`src/rtl/i2c_codec_target.sv`:
```
// I2C write-only codec target: receives {reg_addr[6:0], data[8:0]} words over
// a 3-byte I2C write and mirrors the low 16 registers in a readable shadow.
module i2c_codec_target #(
  parameter logic [6:0] DEV_ADDR = 7'h1A
) (
  input  logic       clk_i2c,
  input  logic       rst_ni,
  input  logic       en_i,
  input  logic       scl_i,
  input  logic       sda_i,
  output logic       sda_oe_o,
  output logic       wr_valid_o,
  output logic [6:0] wr_addr_o,
  output logic [8:0] wr_data_o,
  output logic       busy_o,
  input  logic [3:0] rd_addr_i,
  output logic [8:0] rd_data_o
);

  typedef enum logic [2:0] {
    S_IDLE, S_DEV, S_ACK_DEV, S_BYTE1, S_ACK1, S_BYTE2, S_ACK2, S_IGNORE
  } state_t;

  state_t      r_state, w_state_nxt;
  logic [2:0]  r_scl_sync, r_sda_sync;
  logic [3:0]  r_bitcnt;
  logic [7:0]  r_shift, r_byte1;
  logic        r_wr_valid;
  logic [6:0]  r_wr_addr;
  logic [8:0]  r_wr_data;
  logic [8:0]  r_shadow [16];

  logic w_scl, w_scl_d, w_scl_rise, w_scl_fall;
  logic w_start, w_stop, w_byte_done, w_commit, w_bit_clr, w_rx_state;

  // [1] is the synchronized level, [2] its one-cycle delayed copy for edges
  always_ff @(posedge clk_i2c or negedge rst_ni) begin
    if (!rst_ni) begin
      r_scl_sync <= '1;
      r_sda_sync <= '1;
    end else begin
      r_scl_sync <= {r_scl_sync[1:0], scl_i};
      r_sda_sync <= {r_sda_sync[1:0], sda_i};
    end
  end

  assign w_scl       = r_scl_sync[1];
  assign w_scl_d     = r_scl_sync[2];
  assign w_scl_rise  = w_scl & ~w_scl_d;
  assign w_scl_fall  = ~w_scl & w_scl_d;
  assign w_start     = w_scl & w_scl_d & r_sda_sync[2] & ~r_sda_sync[1];
  assign w_stop      = w_scl & w_scl_d & ~r_sda_sync[2] & r_sda_sync[1];
  assign w_byte_done = w_scl_fall && (r_bitcnt == 4'd8);
  assign w_rx_state  = (r_state == S_DEV) || (r_state == S_BYTE1) || (r_state == S_BYTE2);

  always_ff @(posedge clk_i2c or negedge rst_ni) begin
    if (!rst_ni) r_state <= S_IDLE;
    else         r_state <= w_state_nxt;
  end

  always_comb begin
    w_state_nxt = r_state;
    w_commit    = 1'b0;
    if (!en_i) begin
      w_state_nxt = S_IDLE;
    end else if (w_start) begin
      w_state_nxt = S_DEV;
    end else if (w_stop) begin
      w_state_nxt = S_IDLE;
    end else begin
      case (r_state)
        S_DEV:     if (w_byte_done)
                     w_state_nxt = (r_shift == {DEV_ADDR, 1'b0}) ? S_ACK_DEV : S_IGNORE;
        S_ACK_DEV: if (w_scl_fall) w_state_nxt = S_BYTE1;
        S_BYTE1:   if (w_byte_done) w_state_nxt = S_ACK1;
        S_ACK1:    if (w_scl_fall) w_state_nxt = S_BYTE2;
        S_BYTE2:   if (w_byte_done) begin
                     w_state_nxt = S_ACK2;
                     w_commit    = 1'b1;
                   end
        S_ACK2:    if (w_scl_fall) w_state_nxt = S_IGNORE;
        default:   w_state_nxt = r_state;
      endcase
    end
  end

  // Any state change (or a repeated START within DEV) restarts bit counting
  assign w_bit_clr = w_start || (w_state_nxt != r_state);

  always_ff @(posedge clk_i2c or negedge rst_ni) begin
    if (!rst_ni) begin
      r_bitcnt   <= '0;
      r_shift    <= '0;
      r_byte1    <= '0;
      r_wr_valid <= 1'b0;
      r_wr_addr  <= '0;
      r_wr_data  <= '0;
    end else begin
      if (w_bit_clr)
        r_bitcnt <= '0;
      else if (w_scl_rise && w_rx_state && (r_bitcnt < 4'd8))
        r_bitcnt <= r_bitcnt + 4'd1;
      if (w_scl_rise && w_rx_state)
        r_shift <= {r_shift[6:0], r_sda_sync[1]};
      if ((r_state == S_BYTE1) && (w_state_nxt == S_ACK1))
        r_byte1 <= r_shift;
      r_wr_valid <= w_commit;
      if (w_commit) begin
        r_wr_addr <= r_byte1[7:1];
        r_wr_data <= {r_byte1[0], r_shift};
      end
    end
  end

  always_ff @(posedge clk_i2c or negedge rst_ni) begin
    if (!rst_ni) begin
      for (int unsigned i = 0; i < 16; i++) r_shadow[i] <= '0;
    end else if (r_wr_valid) begin
      if (r_wr_addr == 7'h0F) begin
        for (int unsigned i = 0; i < 16; i++) r_shadow[i] <= '0;
      end else if (r_wr_addr < 7'd16) begin
        r_shadow[r_wr_addr[3:0]] <= r_wr_data;
      end
    end
  end

  assign sda_oe_o   = (r_state == S_ACK_DEV) || (r_state == S_ACK1) || (r_state == S_ACK2);
  assign busy_o     = (r_state != S_IDLE);
  assign wr_valid_o = r_wr_valid;
  assign wr_addr_o  = r_wr_addr;
  assign wr_data_o  = r_wr_data;
  assign rd_data_o  = r_shadow[rd_addr_i];

endmodule

```
`config.mk`:
```
export PLATFORM = ihp-sg13g2
export DESIGN_NAME = i2c_codec_target
export DESIGN_NICKNAME = d
export VERILOG_FILES = /design/src/rtl/i2c_codec_target.sv
export SDC_FILE = /design/constraint.sdc
export NUM_CORES = 1
export LEC_CHECK = 0
export BUFFER_PORTS_ARGS = -buffer_cell sg13g2_buf_1
export CORE_AREA = 30 30 291 190
export DETAILED_ROUTE_END_ITERATION = 8
export DIE_AREA = 0 0 321 220
export GPL_ROUTABILITY_DRIVEN = 0
export GPL_TIMING_DRIVEN = 0
export SKIP_CTS_REPAIR_TIMING = 1
export SLEW_MARGIN = 10
export SYNTH_ARGS = -nofsm -noshare
export SYNTH_HDL_FRONTEND = slang
export SYNTH_SLANG_ARGS = --single-unit
```
`constraint.sdc`:
```
create_clock -name clk_i2c -period 1.8 [get_ports clk_i2c]
set_input_delay 0.36 -clock clk_i2c [delete_from_list [all_inputs] [get_ports clk_i2c]]
set_output_delay 0.36 -clock clk_i2c [all_outputs]
set_load 0.005 [all_outputs]
```
`ihp-sg13g2_excerpts/config.mk`:
```
# Some lines of ihp-sg13g2/config.mk
# The design's config.mk overrides what is set with ?=.
export DONT_USE_CELLS += \
sg13g2_lgcp_1 \
sg13g2_sighold \
sg13g2_slgcp_1 \
sg13g2_dfrbp_2
export CORE_MARGIN ?= 17.5
export PLACE_DENSITY ?= 0.65
export MIN_ROUTING_LAYER    ?= Metal2
export MAX_ROUTING_LAYER    ?= Metal5
```
`ihp-sg13g2_excerpts/tech.lef`:
```
# Some lines of ihp-sg13g2/lef/sg13g2_tech.lef
LAYER Metal2
  TYPE ROUTING ;
  DIRECTION VERTICAL ;
  PITCH 0.48 ;
  WIDTH 0.20 ;
END Metal2
LAYER Metal3
  TYPE ROUTING ;
  DIRECTION HORIZONTAL ;
  PITCH 0.42 ;
  WIDTH 0.20 ;
END Metal3
LAYER Metal4
  TYPE ROUTING ;
  DIRECTION VERTICAL ;
  PITCH 0.48 ;
  WIDTH 0.20 ;
END Metal4
LAYER Metal5
  TYPE ROUTING ;
  DIRECTION HORIZONTAL ;
  PITCH 0.42 ;
  WIDTH 0.20 ;
END Metal5
# Some lines of ihp-sg13g2/lef/sg13g2_stdcell.lef
SITE CoreSite
  CLASS CORE ;
  SIZE 0.48 BY 3.78 ;
END CoreSite
```
`ihp-sg13g2_excerpts/setRC.tcl`:
```
# Some lines of ihp-sg13g2/setRC.tcl
# kohm/um and pF/um, for estimates until the routed wires are extracted.
set_layer_rc -layer Metal2 -resistance 2.53519E-03 -capacitance 1.69121E-04
set_layer_rc -layer Metal3 -resistance 1.54329E-03 -capacitance 1.82832E-04
set_layer_rc -layer Metal4 -resistance 6.31424E-04 -capacitance 1.66454E-04
set_layer_rc -layer Metal5 -resistance 6.84051E-04 -capacitance 8.57431E-05
set_wire_rc -signal -resistance 2.07259E-03 -capacitance 1.73072E-04
set_wire_rc -clock -resistance 2.48603E-03 -capacitance 1.44812E-04
```
`ihp-sg13g2_excerpts/cells.lib`:
```
/* An excerpt, not the whole library; the values are those that the flow read. It holds, for a
   selection of cell families, the type with the most total area after synthesis (run 1). It also
   covers part of the worst setup path after layout (run 1). Some of that path's arcs have their
   delay table, in full. Where several tables fit an arc's edges, the slowest sets its delay; tables
   that set no delay on this path are left out. Other cells, attributes and tables are omitted. */
/* ihp-sg13g2/lib/sg13g2_stdcell_typ_1p20V_25C.lib */
library (sg13g2_stdcell_typ_1p20V_25C) {
  delay_model : table_lookup;
  capacitive_load_unit (1,pf);
  leakage_power_unit : "1pW";
  time_unit : "1ns";
  voltage_unit : "1V";
  nom_temperature : 25;
  nom_voltage : 1.2;
  operating_conditions (sg13g2_stdcell_typ_1p20V_25C) {
    process : 1;
    temperature : 25;
    voltage : 1.2;
  }
  lu_table_template (TIMING_DELAY_7x7ds1) {
    variable_1 : input_net_transition;
    variable_2 : total_output_net_capacitance;
  }
  cell (sg13g2_a22oi_1) {
    area : 10.8486;
    pin (Y) {
      direction : "output";
      function : "!((A1*A2)+(B1*B2))";
      timing () {
        related_pin : "B1";
        timing_sense : negative_unate;
        timing_type : combinational;
        when : "(A1 * !A2)";
        cell_rise (TIMING_DELAY_7x7ds1) {
          index_1 ("0.0186, 0.0966, 0.174, 0.3294, 0.6408, 1.263, 2.5074");
          index_2 ("0.001, 0.0234, 0.039, 0.0648, 0.108, 0.18, 0.3");
          values ( \
            "0.0570122, 0.189285, 0.279486, 0.428416, 0.677611, 1.09264, 1.78424", \
            "0.0875936, 0.225227, 0.315707, 0.46484, 0.714441, 1.12967, 1.82213", \
            "0.108453, 0.259634, 0.350844, 0.499918, 0.749359, 1.16515, 1.85599", \
            "0.1374, 0.321113, 0.41991, 0.572738, 0.822456, 1.23777, 1.92887", \
            "0.176961, 0.416226, 0.535882, 0.70812, 0.969771, 1.38781, 2.07851", \
            "0.227735, 0.547114, 0.701041, 0.916426, 1.22169, 1.67299, 2.37297", \
            "0.292571, 0.718108, 0.926576, 1.20906, 1.60081, 2.14383, 2.92616" \
          );
        }
      }
    }
    pin (A1) {
      direction : "input";
      capacitance : 0.00310361;
      rise_capacitance : 0.00308057;
      fall_capacitance : 0.00312665;
    }
    pin (A2) {
      direction : "input";
      capacitance : 0.00309569;
      rise_capacitance : 0.00314706;
      fall_capacitance : 0.00304433;
    }
    pin (B1) {
      direction : "input";
      capacitance : 0.00303787;
      rise_capacitance : 0.00317505;
      fall_capacitance : 0.0029007;
    }
    pin (B2) {
      direction : "input";
      capacitance : 0.00301539;
      rise_capacitance : 0.00307879;
      fall_capacitance : 0.002952;
    }
  }
  cell (sg13g2_buf_1) {
    area : 7.2576;
    pin (X) {
      direction : "output";
      function : "A";
      timing () {
        related_pin : "A";
        timing_sense : positive_unate;
        timing_type : combinational;
        cell_fall (TIMING_DELAY_7x7ds1) {
          index_1 ("0.0186, 0.0966, 0.174, 0.3294, 0.6408, 1.263, 2.5074");
          index_2 ("0.001, 0.0234, 0.039, 0.0648, 0.108, 0.18, 0.3");
          values ( \
            "0.0526983, 0.107891, 0.142774, 0.200168, 0.296146, 0.455843, 0.722237", \
            "0.0854813, 0.142136, 0.177085, 0.234525, 0.330515, 0.491617, 0.756459", \
            "0.105421, 0.163464, 0.198522, 0.256115, 0.352066, 0.511884, 0.778005", \
            "0.132725, 0.194589, 0.229552, 0.287209, 0.383192, 0.54323, 0.809102", \
            "0.16867, 0.237272, 0.27227, 0.32979, 0.425438, 0.585066, 0.851331", \
            "0.212305, 0.292907, 0.329177, 0.387075, 0.482603, 0.641712, 0.908017", \
            "0.262584, 0.362418, 0.402889, 0.463657, 0.559591, 0.719389, 0.985341" \
          );
        }
      }
    }
    pin (A) {
      direction : "input";
      capacitance : 0.00226339;
      rise_capacitance : 0.00229273;
      fall_capacitance : 0.00223405;
    }
  }
  cell (sg13g2_buf_4) {
    area : 14.5152;
    cell_leakage_power : 337.354;
    pin (X) {
      direction : "output";
      function : "A";
    }
    pin (A) {
      direction : "input";
      capacitance : 0.00370215;
      rise_capacitance : 0.0038592;
      fall_capacitance : 0.00354511;
    }
  }
  cell (sg13g2_dfrbpq_1) {
    area : 48.9888;
    cell_leakage_power : 510.516;
    pin (Q) {
      direction : "output";
      function : "IQ";
    }
    pin (CLK) {
      direction : "input";
      capacitance : 0.00276968;
      rise_capacitance : 0.00296935;
      fall_capacitance : 0.00253673;
    }
    pin (D) {
      direction : "input";
      capacitance : 0.00141962;
      rise_capacitance : 0.00140953;
      fall_capacitance : 0.00142972;
    }
    pin (RESET_B) {
      direction : "input";
      capacitance : 0.00508666;
      rise_capacitance : 0.00509659;
      fall_capacitance : 0.00507838;
    }
    ff (IQ,IQN) {
      clear : "RESET_B'";
      clocked_on : "CLK";
      next_state : "D";
    }
  }
  cell (sg13g2_mux4_1) {
    area : 38.1024;
    cell_leakage_power : 464.975;
    pin (X) {
      direction : "output";
      function : "(A0*(!S0*!S1))+(A1*(S0*!S1))+(A2*(!S0*S1))+(A3*(S0*S1))";
      timing () {
        related_pin : "S0";
        timing_sense : negative_unate;
        timing_type : combinational;
        when : "(A2 * !A3 * S1)";
        cell_fall (TIMING_DELAY_7x7ds1) {
          index_1 ("0.0186, 0.0966, 0.174, 0.3294, 0.6408, 1.263, 2.5074");
          index_2 ("0.001, 0.0234, 0.039, 0.0648, 0.108, 0.18, 0.3");
          values ( \
            "0.194835, 0.275779, 0.316005, 0.376246, 0.473544, 0.633285, 0.898353", \
            "0.234428, 0.315231, 0.355565, 0.416041, 0.513167, 0.672991, 0.938279", \
            "0.259685, 0.3404, 0.380296, 0.440952, 0.538142, 0.697789, 0.963171", \
            "0.296848, 0.377372, 0.417106, 0.477745, 0.574825, 0.734406, 0.999884", \
            "0.352369, 0.433161, 0.472763, 0.533236, 0.630368, 0.789764, 1.05485", \
            "0.432988, 0.514317, 0.554269, 0.61458, 0.711835, 0.871289, 1.13639", \
            "0.545097, 0.628162, 0.66899, 0.729649, 0.827378, 0.987331, 1.25271" \
          );
        }
      }
    }
    pin (A0) {
      direction : "input";
      capacitance : 0.0027824;
      rise_capacitance : 0.00282588;
      fall_capacitance : 0.00273892;
    }
    pin (A1) {
      direction : "input";
      capacitance : 0.00275974;
      rise_capacitance : 0.00280055;
      fall_capacitance : 0.00271894;
    }
    pin (A2) {
      direction : "input";
      capacitance : 0.00278105;
      rise_capacitance : 0.0028228;
      fall_capacitance : 0.0027393;
    }
    pin (A3) {
      direction : "input";
      capacitance : 0.00284281;
      rise_capacitance : 0.00288339;
      fall_capacitance : 0.00280222;
    }
    pin (S0) {
      direction : "input";
      capacitance : 0.00824878;
      rise_capacitance : 0.00983066;
      fall_capacitance : 0.0066669;
    }
    pin (S1) {
      direction : "input";
      capacitance : 0.00501805;
      rise_capacitance : 0.0050733;
      fall_capacitance : 0.0049628;
    }
  }
  cell (sg13g2_nand3_1) {
    area : 9.072;
    cell_leakage_power : 87.1848;
    pin (Y) {
      direction : "output";
      function : "!(A*B*C)";
    }
    pin (A) {
      direction : "input";
      capacitance : 0.00287977;
      rise_capacitance : 0.00291574;
      fall_capacitance : 0.0028438;
    }
    pin (B) {
      direction : "input";
      capacitance : 0.00300949;
      rise_capacitance : 0.00311491;
      fall_capacitance : 0.00290407;
    }
    pin (C) {
      direction : "input";
      capacitance : 0.00297917;
      rise_capacitance : 0.00310025;
      fall_capacitance : 0.00285809;
    }
  }
  cell (sg13g2_o21ai_1) {
    area : 9.072;
    cell_leakage_power : 126.64;
    pin (Y) {
      direction : "output";
      function : "!((A1+A2)*B1)";
    }
    pin (A1) {
      direction : "input";
      capacitance : 0.00337155;
      rise_capacitance : 0.00346418;
      fall_capacitance : 0.00327892;
    }
    pin (A2) {
      direction : "input";
      capacitance : 0.0033406;
      rise_capacitance : 0.00352754;
      fall_capacitance : 0.00315366;
    }
    pin (B1) {
      direction : "input";
      capacitance : 0.00320963;
      rise_capacitance : 0.00329962;
      fall_capacitance : 0.00311964;
    }
  }
}
```
# Use of the excerpt's cells after synthesis (run 1)
[synth_cells_by_type] cell_type="dfrbpq_1" count=190 total_area_um2=9307.9
[synth_cells_by_type] cell_type="mux4_1" count=36 total_area_um2=1371.7
[synth_cells_by_type] cell_type="o21ai_1" count=126 total_area_um2=1143.1
[synth_cells_by_type] cell_type="nand3_1" count=73 total_area_um2=662.3
[synth_cells_by_type] cell_type="buf_4" count=32 total_area_um2=464.5
[synth_cells_by_type] cell_type="a22oi_1" count=18 total_area_um2=195.3
[synth_cells_by_type] cell_type="buf_1" count=21 total_area_um2=152.4
[synth_cells_by_type] cell_type="other types (25)" count=297 total_area_um2=2883.1
[synth_cells_by_type] cell_type="all cells" count=793 total_area_um2=16180.1

# Cell delays on the worst setup path of the routed design (run 1)
# Loads are pin plus wire capacitance. Wire resistance can move a delay away from a plain table lookup.
[layout_path_start] path_type="input to output" port_arrival_ns=0.3600
[layout_path_arcs] cell_type="buf_4" arc="A -> X" edge_in_out="rise -> rise" input_wire_delay_ns=0.0003 in_slew_ns=0.0006 output_load_pF=0.0470 cell_delay_ns=0.0980
[layout_path_arcs] cell_type="buf_16" arc="A -> X" edge_in_out="rise -> rise" input_wire_delay_ns=0.0008 in_slew_ns=0.0608 output_load_pF=0.0923 cell_delay_ns=0.0939
[layout_path_arcs] cell_type="buf_2" arc="A -> X" edge_in_out="rise -> rise" input_wire_delay_ns=0.0011 in_slew_ns=0.0370 output_load_pF=0.0353 cell_delay_ns=0.1172
[layout_path_arcs] cell_type="buf_4" arc="A -> X" edge_in_out="rise -> rise" input_wire_delay_ns=0.0003 in_slew_ns=0.0811 output_load_pF=0.0891 cell_delay_ns=0.1763
[layout_path_arcs] cell_type="mux4_1" arc="S0 -> X" edge_in_out="rise -> fall" input_wire_delay_ns=0.0007 in_slew_ns=0.1038 output_load_pF=0.0140 cell_delay_ns=0.2836
[layout_path_arcs] cell_type="a22oi_1" arc="B1 -> Y" edge_in_out="fall -> rise" input_wire_delay_ns=0.0002 in_slew_ns=0.0722 output_load_pF=0.0040 cell_delay_ns=0.0963
[layout_path_arcs] cell_type="nand2_1" arc="B -> Y" edge_in_out="rise -> fall" input_wire_delay_ns=0.0000 in_slew_ns=0.0865 output_load_pF=0.0107 cell_delay_ns=0.1012
[layout_path_arcs] cell_type="buf_1" arc="A -> X" edge_in_out="fall -> fall" input_wire_delay_ns=0.0002 in_slew_ns=0.0828 output_load_pF=0.0085 cell_delay_ns=0.0985
[layout_path_end] arrival_ns=1.4287 t_required_ns=1.4400 slack_ns=0.0113

==> results of run 1 <==
==> layer usage <==
metal	wire, microns	vias up
Metal1	-	3356
Metal2	17530	3274
Metal3	20340	175
Metal4	814	4
Metal5	46	-
==> Yosys cell counts, types with 7 or more instances <==
library cell	number
dfrbpq_1	190
buf_4	32
mux2_1	22
mux4_1	36
inv_1	52
nand3_1	73
nor3_1	26
nand2_1	76
nor2_1	12
a21o_1	27
buf_8	8
buf_1	21
buf_2	14
nor2b_1	7
a22oi_1	18
and2_1	14
o21ai_1	126
==> cell families (layout without fill, tap and decap cells) <==
family          Yosys count  in the layout  synth area share
simple gates            238            238            0.1297
buf+inv                 128            317           0.07580
mux                      58             58            0.1094
compound gates          176            176            0.1070
xor+xnor                  3              3          0.002691
flops                   190            190            0.5753
==> flip-flops by register name, indices dropped and copies added (netlist names) <==
signal,flops
wr_addr_o,7
r_scl_sync,3
wr_valid_o,1
r_bitcnt,4
r_byte1,8
r_shadow,144
r_shift,8
r_sda_sync,3
wr_data_o,9
r_state,3
==> critical path: cells and delay by family <==
| kind | cells | cell delay [ns] |
|---|---|---|
| compound gates | 1 | 0.10 |
| buf+inv | 5 | 0.59 |
| mux | 1 | 0.28 |
| simple gates | 1 | 0.10 |
==> worst min-delay path by stage <==
stage / to / slack, ns / cells past startpoint
3_3_place_gp: r_scl_sync[1]$_DFF_PN1_ / 0.18 / 0
5_1_grt: r_sda_sync[0]$_DFF_PN1_ / 0.06 / 2
3_5_place_dp: r_scl_sync[1]$_DFF_PN1_ / 0.19 / 0
4_1_cts: r_scl_sync[0]$_DFF_PN1_ / 0.07 / 2
2_1_floorplan: r_scl_sync[1]$_DFF_PN1_ / 0.18 / 0
6_report: r_scl_sync[0]$_DFF_PN1_ / 0.09 / 2
==> metrics by stage <==
stage,cells,hold WS (ns)
4_1_cts,978,0.07086
5_1_grt,982,0.05908
6_report,982,0.09212
3_5_place_dp,927,0.1861
3_3_place_gp,827,0.1843
2_1_floorplan,793,0.1836
==> report_power, final <==
part | total [mW] | internal (mW) | switching (mW)
Clock | 4.00 | 2.64 | 1.35
Combinational | 0.261 | 0.131 | 0.130
Sequential | 5.73 | 5.71 | 0.0172
==> cell type report <==
type	count	area [sq um]	share of cell area
clock inverter	2	10.89	0.0005759
sequential	190	9308	0.4924
clock buffer	49	1504	0.07957
multi-input combinational	475	5650	0.2989
inverter	53	293.9	0.01555
timing repair buffer	138	1172	0.06201
buffer	75	963.4	0.05097
==> flow_metrics.env, run 1 <==
export IMPL_status="finished, violations left"
export IMPL_violations="fanout limit"
export IMPL_hold_class="input port to flip-flop"
export IMPL_use_metal2=0.1477
export IMPL_start_util=0.3910
export IMPL_die_h_microns=220
export IMPL_drv_fanout=1
export IMPL_use_metal4=0.0006660
export IMPL_nets=991
export IMPL_required_ns=1.44
export IMPL_syn_nets=802
export IMPL_cts_made_buffers=49
export IMPL_drc_errors=0
export IMPL_fin_util=0.4568
export IMPL_total_power_mw=9.984
export IMPL_nWellTaps=0
export IMPL_pre_cts_ws_ns=-0.6660
export IMPL_cts_buffer_depth=3
export IMPL_ys_seq_area_frac=0.5753
export IMPL_setup_viol=0
export IMPL_p_leak_nw=1538
export IMPL_stdcell_area_sq_um=18900
export IMPL_crit_path_start_kind="input port"
export IMPL_drt_iter0_drc=406
export IMPL_final_antenna_net_count=0
export IMPL_postSynthAreaPerCell_sq_um=20.40
export IMPL_rows=42
export IMPL_ys_types=32
export IMPL_diodes=0
export IMPL_yosys_warnings=1
export IMPL_first_global_vias=7184
export IMPL_cts_tree="built"
export IMPL_cpMostUsedCell="buf_4"
export IMPL_crit_path_start="rd_addr_i[2]"
export IMPL_clk_pin_slew_worst_paths_ns=0.03
export IMPL_fin_setup_tns_ns=0
export IMPL_fillCellCount=2330
export IMPL_wl_per_cell_microns=39.45
export IMPL_syn_cell_area_sq_um=16180
export IMPL_synthTopCellsByArea="dfrbpq_1 (58%), mux4_1 (8.5%), o21ai_1 (7.1%)"
export IMPL_layout_common_cells="dfrbpq_1 (190), buf_1 (138), o21ai_1 (126)"
export IMPL_powerDensity_nw_per_um2=528.2
export IMPL_fin_ws_ns=0.01126
export IMPL_yosys_area_top_type_share=0.5753
export IMPL_max_stage_delay_ns=0.28
export IMPL_critPathArrivalTime_ns=1.43
export IMPL_dp_hpwl_microns=29320
export IMPL_hold_violations=0
export IMPL_timing_final_crit_share=0.9937
export IMPL_ys_flop_type="dfrbpq_1"
export IMPL_irDropWorstVdd_mv=7.289
export IMPL_antenna_found_initial=0
export IMPL_vias_per_cell=6.934
export IMPL_grt_max_degree=17
export IMPL_grt_pass1_wl_microns=56170
export IMPL_dieArea_sq_um=70620
export IMPL_vias=6809
export IMPL_hold_start="scl_i"
export IMPL_cp_max_fo=8
export IMPL_final_common_cell="dfrbpq_1"
export IMPL_clkLatencyLatePin_ns=0.38
export IMPL_final_layout_size_suffix_gt1_frac=0.1385
export IMPL_rrSetupSlack_ns=0.11
export IMPL_dr_pass1_iters=4
export IMPL_grt_usage=0.07144
export IMPL_cpMaxStageDelayCell="mux4_1"
export IMPL_tightest_slew_ns=0.3451
export IMPL_synth_ff_latch_count=190
export IMPL_pin_count=37
export IMPL_critPathKind="input port to primary output"
export IMPL_area_growth_pct=16.82
export IMPL_cp_end_kind="primary output"
export IMPL_reg2reg_from="wr_addr_o[5]$_DFFE_PN0P_"
export IMPL_endpoint="rd_data_o[0]"
export IMPL_r2r_end="r_shadow[28]$_DFFE_PN0P_"
export IMPL_synth_top_area_cell="dfrbpq_1"
export IMPL_h_tree_depth=5
export IMPL_port_buffers=34
export IMPL_clock_sinks=190
export IMPL_core_area_sq_um=41380
export IMPL_clock_fmax_mhz=559.1
export IMPL_root_buffer="buf_8"
export IMPL_slew_headroom=0.8624
export IMPL_netlist_instances=793
export IMPL_slew_violations=0
export IMPL_grt_use_metal3=0.1378
export IMPL_drv_cap=0
export IMPL_crit_chain="buf_4, buf_16, buf_2, buf_4, mux4_1, a22oi_1, nand2_1, buf_1"
export IMPL_fin_crit_ns=1.789
export IMPL_wirelength_microns=38740
export IMPL_grt_busiest_layer="Metal2"
export IMPL_dpl_cell_area_sq_um=17150
export IMPL_die_w_microns=321
export IMPL_grt_overflow=0
export IMPL_ff2ff_path_depth=10
export IMPL_finalClockSkew_ns=0.006080
Note: power is estimated with default switching activity, not from simulation.
==> run 2: changes to the inputs <==
ABC_AREA = 1   (was unset)
CORE_AREA = 30 30 293 191   (was 30 30 291 190)
DIE_AREA = 0 0 323 221   (was 0 0 321 220)
==> run 2 against run 1 <==
Effect of this change:
- the flow finishes with violations (fanout limit, setup timing)
- wire length rose by 15%
- die area rose by 1.1%
- maximum frequency decreased by 3.1%
- largest cell class unchanged
==> flow_metrics.env, run 2 <==
export IMPL_status="finished, violations left"
export IMPL_violations="fanout limit, setup timing"
export IMPL_final_cells=1230
export IMPL_hold_violations=0
export IMPL_powerDensity_nw_per_um2=516.5
export IMPL_fin_crit_ns=1.845
export IMPL_final_layout_size_suffix_gt1_frac=0.1293
export IMPL_vias_per_cell=6.491
export IMPL_seqCellArea_sq_um=9312
export IMPL_critPathArrivalTime_ns=1.49
export IMPL_required_ns=1.44
export IMPL_irDropWorstVdd_mv=6.617
export IMPL_timing_final_crit_share=1.025
export IMPL_root_buffer="buf_8"
export IMPL_rrSetupSlack_ns=0.07
export IMPL_port_buffers=33
export IMPL_clk_pin_slew_worst_paths_ns=0.03
export IMPL_regMostFlops="r_shadow"
export IMPL_total_power_mw=10.11
export IMPL_yosys_warnings=1
export IMPL_ys_flop_type="dfrbpq_1"
export IMPL_fillCellCount=2455
export IMPL_setup_viol=2
export IMPL_antenna_found_initial=0
export IMPL_wirelength_microns=44400
export IMPL_dieArea_sq_um=71380
export IMPL_tightest_slew_ns=0.4229
export IMPL_syn_cell_area_sq_um=16360
export IMPL_grt_usage=0.08099
export IMPL_h_tree_depth=5
export IMPL_max_stage_delay_ns=0.24
export IMPL_clock_sinks=190
export IMPL_crit_path_start_kind="input port"
export IMPL_grt_pass1_wl_microns=64040
export IMPL_cp_depth=9
export IMPL_critPathKind="input port to primary output"
export IMPL_dp_cells=1171
export IMPL_drv_cap=0
export IMPL_die_h_microns=221
export IMPL_start_util=0.3925
export IMPL_p_leak_nw=1498
export IMPL_grt_max_degree=17
export IMPL_rsz0062_at_grt="true"
export IMPL_rows=42
export IMPL_pin_count=37
export IMPL_multi_input_area_sq_um=5835
export IMPL_synth_common_cells="o21ai_1 (213), nand2_1 (208), dfrbpq_1 (190), inv_1 (92), a21oi_1 (78)"
export IMPL_synth_top_area_cell="dfrbpq_1"
export IMPL_wl_per_cell_microns=36.10
export IMPL_clkLatencyLatePin_ns=0.38
export IMPL_cp_max_fo=8
export IMPL_ys_types=29
export IMPL_crit_chain="buf_16, buf_16, buf_16, buf_16, o21ai_1, nand3_1, and2_1, a22oi_1, buf_2"
export IMPL_drc_errors=0
export IMPL_grt_overflow=0
export IMPL_clock_fmax_mhz=541.9
export IMPL_fin_ws_ns=-0.04544
export IMPL_worst_path_buf_inv=5
export IMPL_drv_fanout=1
export IMPL_cpMostUsedCell="buf_16"
export IMPL_cts_made_buffers=49
export IMPL_cp_end_kind="primary output"
export IMPL_nets=1239
export IMPL_cts_tree="built"
export IMPL_area_growth_pct=19.63
export IMPL_synthTopCellsByArea="dfrbpq_1 (57%), o21ai_1 (12%), nand2_1 (9.2%)"
export IMPL_vias=7984
export IMPL_largest_reg_flops=144
export IMPL_wl_metal3_microns=24710
export IMPL_synth_ff_latch_count=190
export IMPL_slew_violations=0
export IMPL_metal2_length_microns=17470
export IMPL_nWellTaps=0
export IMPL_dr_pass1_iters=4
export IMPL_die_w_microns=323
export IMPL_slew_headroom=0.8313
export IMPL_diodes=0
export IMPL_post_synth_top_count_cell="o21ai_1"
export IMPL_cpMaxStageDelayCell="nand3_1"
export IMPL_cts_buffer_depth=3
export IMPL_worstHoldPathCells=2
export IMPL_final_common_cell="o21ai_1"
export IMPL_core_area_sq_um=41680
export IMPL_crit_family="buffers and inverters"
export IMPL_ys_seq_area_frac=0.5689
export IMPL_first_global_vias=8387
export IMPL_yosys_area_top_type_share=0.5689
export IMPL_hold_class="input port to flip-flop"
export IMPL_layout_common_cells="o21ai_1 (213), nand2_1 (208), dfrbpq_1 (188)"
export IMPL_ff2ff_path_depth=12
export IMPL_syn_nets=1038
export IMPL_finalClockSkew_ns=0.007139
export IMPL_postSynthAreaPerCell_sq_um=15.90
export IMPL_wl_metal4_microns=1268
export IMPL_final_antenna_net_count=0
export IMPL_dp_hpwl_microns=34390
export IMPL_netlist_instances=1029
export IMPL_hold_slack_ns=0.09005
export IMPL_drt_iter0_drc=416
==> run 2: cell type report <==
| class | count | share of cell area |
|---|---|---|
| flip-flops and latches | 190 | 0.4757 |
| inverters | 104 | 0.03161 |
| repair buffers | 150 | 0.07341 |
| clock inverters | 2 | 0.0005562 |
| clock buffers | 49 | 0.07684 |
| plain buffers | 63 | 0.04375 |
| multi-input cells | 672 | 0.2981 |
==> run 2: cells by family after synthesis <==
group | count (synthesis) | share of synthesized area
compound gates | 300 | 0.1678
xor+xnor | 2 | 0.001774
buf+inv | 167 | 0.07585
flops | 190 | 0.5689
mux | 3 | 0.003327
simple gates | 367 | 0.1824
==> run 2: per-layer routing <==
metal | part of all wire | up-vias | global-route usage
Metal1 | - | 3948 | -
Metal2 | 0.39 | 3742 | 0.1460
Metal3 | 0.56 | 253 | 0.1629
Metal4 | 0.029 | 41 | 0.001684
Metal5 | 0.021 | - | 0.009536
==> run 2: per-stage QoR <==
step,TNS [ns],worst slack (ns),area [sq um],utilization
2_1_floorplan,0,0.3818,16360,-
3_3_place_gp,-625.45,-3.359,16600,0.3983
3_5_place_dp,-10.60,-0.6833,17390,0.4173
4_1_cts,-11.75,-0.6938,18910,0.4536
5_1_grt,-0.1834,-0.08063,19570,0.4696
6_report,-0.06911,-0.04544,19570,0.4696
==> run 2: final timing paths <==
check | startpoint | endpoint
max in group asynchronous | rst_ni | r_shadow[68]$_DFFE_PN0P_
min in group asynchronous | rst_ni | r_shadow[89]$_DFFE_PN0P_
setup / recovery | rd_addr_i[2] | rd_data_o[1]
hold reg to reg | r_scl_sync[0]$_DFF_PN1_ | r_scl_sync[1]$_DFF_PN1_
hold / removal | scl_i | r_scl_sync[0]$_DFF_PN1_
setup reg to reg | wr_addr_o[5]$_DFFE_PN0P_ | r_shadow[32]$_DFFE_PN0P_
==> run 2: where the power goes <==
part	internal, mW	switching, mW	total, mW
Clock	2.64	1.34	3.98
Combinational	0.142	0.256	0.399
Sequential	5.72	0.0109	5.73
Total	8.50	1.61	10.1
==> run 3: changes to the inputs <==
CORE_AREA = 30 30 234 237   (was 30 30 293 191)
DIE_AREA = 0 0 264 267   (was 0 0 323 221)
==> run 3 against run 2 <==
Effect of this change:
- the flow finishes with violations (fanout limit)
- register-to-register slack better by 0.03 ns
- final area down 0.92%
- setup slack gained 0.079 ns
- utilization down 0.27 points
- clock skew rose by 0.0039 ns
- combinational power shrank 5.5%
- first-iteration DRC count increased by 72%
- maximum frequency rose by 4.5%
- die area fell by 1.3%
- flip-flop and latch count stayed put
- wire length fell by 6.1%
- total power decreased by 0.45%
- critical path type unchanged
- largest cell class unchanged
- highest routed layer unchanged
==> flow_metrics.env, run 3 (same netlist as run 2, synthesis figures left out) <==
export IMPL_status="finished, violations left"
export IMPL_violations="fanout limit"
export IMPL_grt_overflow=0
export IMPL_power_frac_seq=0.569
export IMPL_nets=1232
export IMPL_fin_crit_ns=1.767
export IMPL_drv_cap=0
export IMPL_fillCellCount=2424
export IMPL_core_area_sq_um=41540
export IMPL_powerDensity_nw_per_um2=518.9
export IMPL_root_buffer="buf_8"
export IMPL_final_antenna_net_count=0
export IMPL_timing_final_crit_share=0.9815
export IMPL_dp_cells=1170
export IMPL_drt_iter0_drc=715
export IMPL_cp_end_kind="primary output"
export IMPL_diodes=0
export IMPL_drc_errors=0
export IMPL_critPathKind="input port to primary output"
export IMPL_final_layout_size_suffix_gt1_frac=0.1308
export IMPL_dp_hpwl_microns=31410
export IMPL_area_growth_pct=18.53
export IMPL_hold_violations=0
export IMPL_layout_common_cells="o21ai_1 (213), nand2_1 (208), dfrbpq_1 (190)"
export IMPL_die_w_microns=264
export IMPL_pre_cts_ws_ns=-0.5565
export IMPL_fin_ws_ns=0.03332
export IMPL_h_tree_depth=5
export IMPL_p_leak_nw=1499
export IMPL_cts_made_buffers=49
export IMPL_rows=54
export IMPL_nWellTaps=0
export IMPL_grt_max_degree=17
export IMPL_p_comb_frac=0.037
export IMPL_tightest_slew_ns=0.3411
export IMPL_dieArea_sq_um=70490
export IMPL_worstHoldPathCells=2
export IMPL_clkLatencyLatePin_ns=0.38
export IMPL_cp_max_fo=8
export IMPL_final_cells=1223
export IMPL_required_ns=1.44
export IMPL_hold_slack_ns=0.08350
export IMPL_irDropWorstVdd_mv=18.63
export IMPL_pwr_share_clk=0.393
export IMPL_power_switching_mw=1.575
export IMPL_ff2ff_path_depth=12
export IMPL_grt_pass1_wl_microns=61090
export IMPL_clock_fmax_mhz=566.0
export IMPL_slew_headroom=0.8639
export IMPL_grt_usage=0.07711
export IMPL_dr_pass1_iters=5
export IMPL_clock_sinks=190
export IMPL_port_buffers=33
export IMPL_cts_buffer_depth=3
export IMPL_critPathArrivalTime_ns=1.41
export IMPL_slew_violations=0
export IMPL_finalClockSkew_ns=0.01102
export IMPL_regMostFlops="r_shadow"
export IMPL_largest_reg_flops=144
export IMPL_first_global_vias=8174
export IMPL_start_util=0.3939
export IMPL_vias_per_cell=6.774
export IMPL_die_h_microns=267
export IMPL_wirelength_microns=41680
export IMPL_setup_viol=0
export IMPL_crit_path_start_kind="input port"
export IMPL_fin_setup_tns_ns=0
export IMPL_antenna_found_initial=0
export IMPL_clk_pin_slew_worst_paths_ns=0.03
export IMPL_pin_count=37
export IMPL_switching_share=0.1565
export IMPL_vias=8285
export IMPL_wl_per_cell_microns=34.08
export IMPL_drv_fanout=1
export IMPL_final_common_cell="o21ai_1"
export IMPL_cts_tree="built"
export IMPL_hold_class="input port to flip-flop"
export IMPL_p_int_mw=8.488
-- run 3: cell count changes in the layout (fill, tap and decap cells not counted), moves of 3 or more --
cell | previous run | this run
buf_1 | 144 | 135
buf_2 | 26 | 33
a21oi_2 | 4 | 7
buf_8 | 52 | 47
a21oi_1 | 76 | 73
-- run 3: area by class of cell --
| class | count | area [sq um] | share of cell area |
|---|---|---|---|
| Buffer | 63 | 722.1 | 0.03723 |
| Clock buffer | 49 | 1504 | 0.07756 |
| Clock inverter | 2 | 10.89 | 0.0005613 |
| Inverter | 104 | 618.7 | 0.03190 |
| Multi-Input combinational cell | 672 | 5841 | 0.3012 |
| Sequential cell | 190 | 9308 | 0.4799 |
| Timing Repair Buffer | 143 | 1390 | 0.07166 |
-- run 3: power groups by stage --
| stage | Clock, mW | Sequential, mW | Combinational (mW) |
|---|---|---|---|
| after floorplan | 0 | 5.78 | 0.135 |
| after global placement | 0 | 5.85 | 0.271 |
| after detailed placement | 0 | 5.78 | 0.314 |
| after CTS | 3.97 | 5.73 | 0.316 |
| after global routing | 4.15 | 5.73 | 0.403 |
| final | 3.96 | 5.73 | 0.377 |
-- run 3: worst paths after layout --
kind                                            end                     start  slack, ns
setup reg to reg           r_shadow[89]$_DFFE_PN0P_  wr_addr_o[5]$_DFFE_PN0P_       0.10
hold reg to reg             r_scl_sync[1]$_DFF_PN1_   r_scl_sync[0]$_DFF_PN1_       0.19
setup / recovery                       rd_data_o[4]              rd_addr_i[0]       0.03
hold / removal              r_sda_sync[0]$_DFF_PN1_                     sda_i       0.08
min in group asynchronous  wr_data_o[6]$_DFFE_PN0P_                    rst_ni       0.41
max in group asynchronous  wr_data_o[7]$_DFFE_PN0P_                    rst_ni       0.54
-- run 3: metrics by stage --
stage                     utilization  cell area [sq um]  total power, mW
after floorplan                     -              16360            5.914
after global placement         0.3996              16600            6.120
after detailed placement       0.4185              17390            6.092
after CTS                      0.4550              18900            10.01
after global routing           0.4669              19390            10.28
final                          0.4669              19390            10.06
-- run 3: routing by layer --
layer   global-route usage  part of all wire  wire length (microns)
Metal5            0.001620            0.0071                    296
Metal4            0.008333             0.082                   3424
Metal3              0.1279              0.46                  18970
Metal2              0.1754              0.46                  18990
-- run 3: critical path, cell delays in order --
cell and delay (ns):
buf_4 0.09, inv_2 0.04, buf_4 0.10, buf_8 0.10, buf_2 0.10, buf_8 0.09
a22oi_1 0.13, a21oi_2 0.13, o21ai_1 0.14, buf_2 0.11
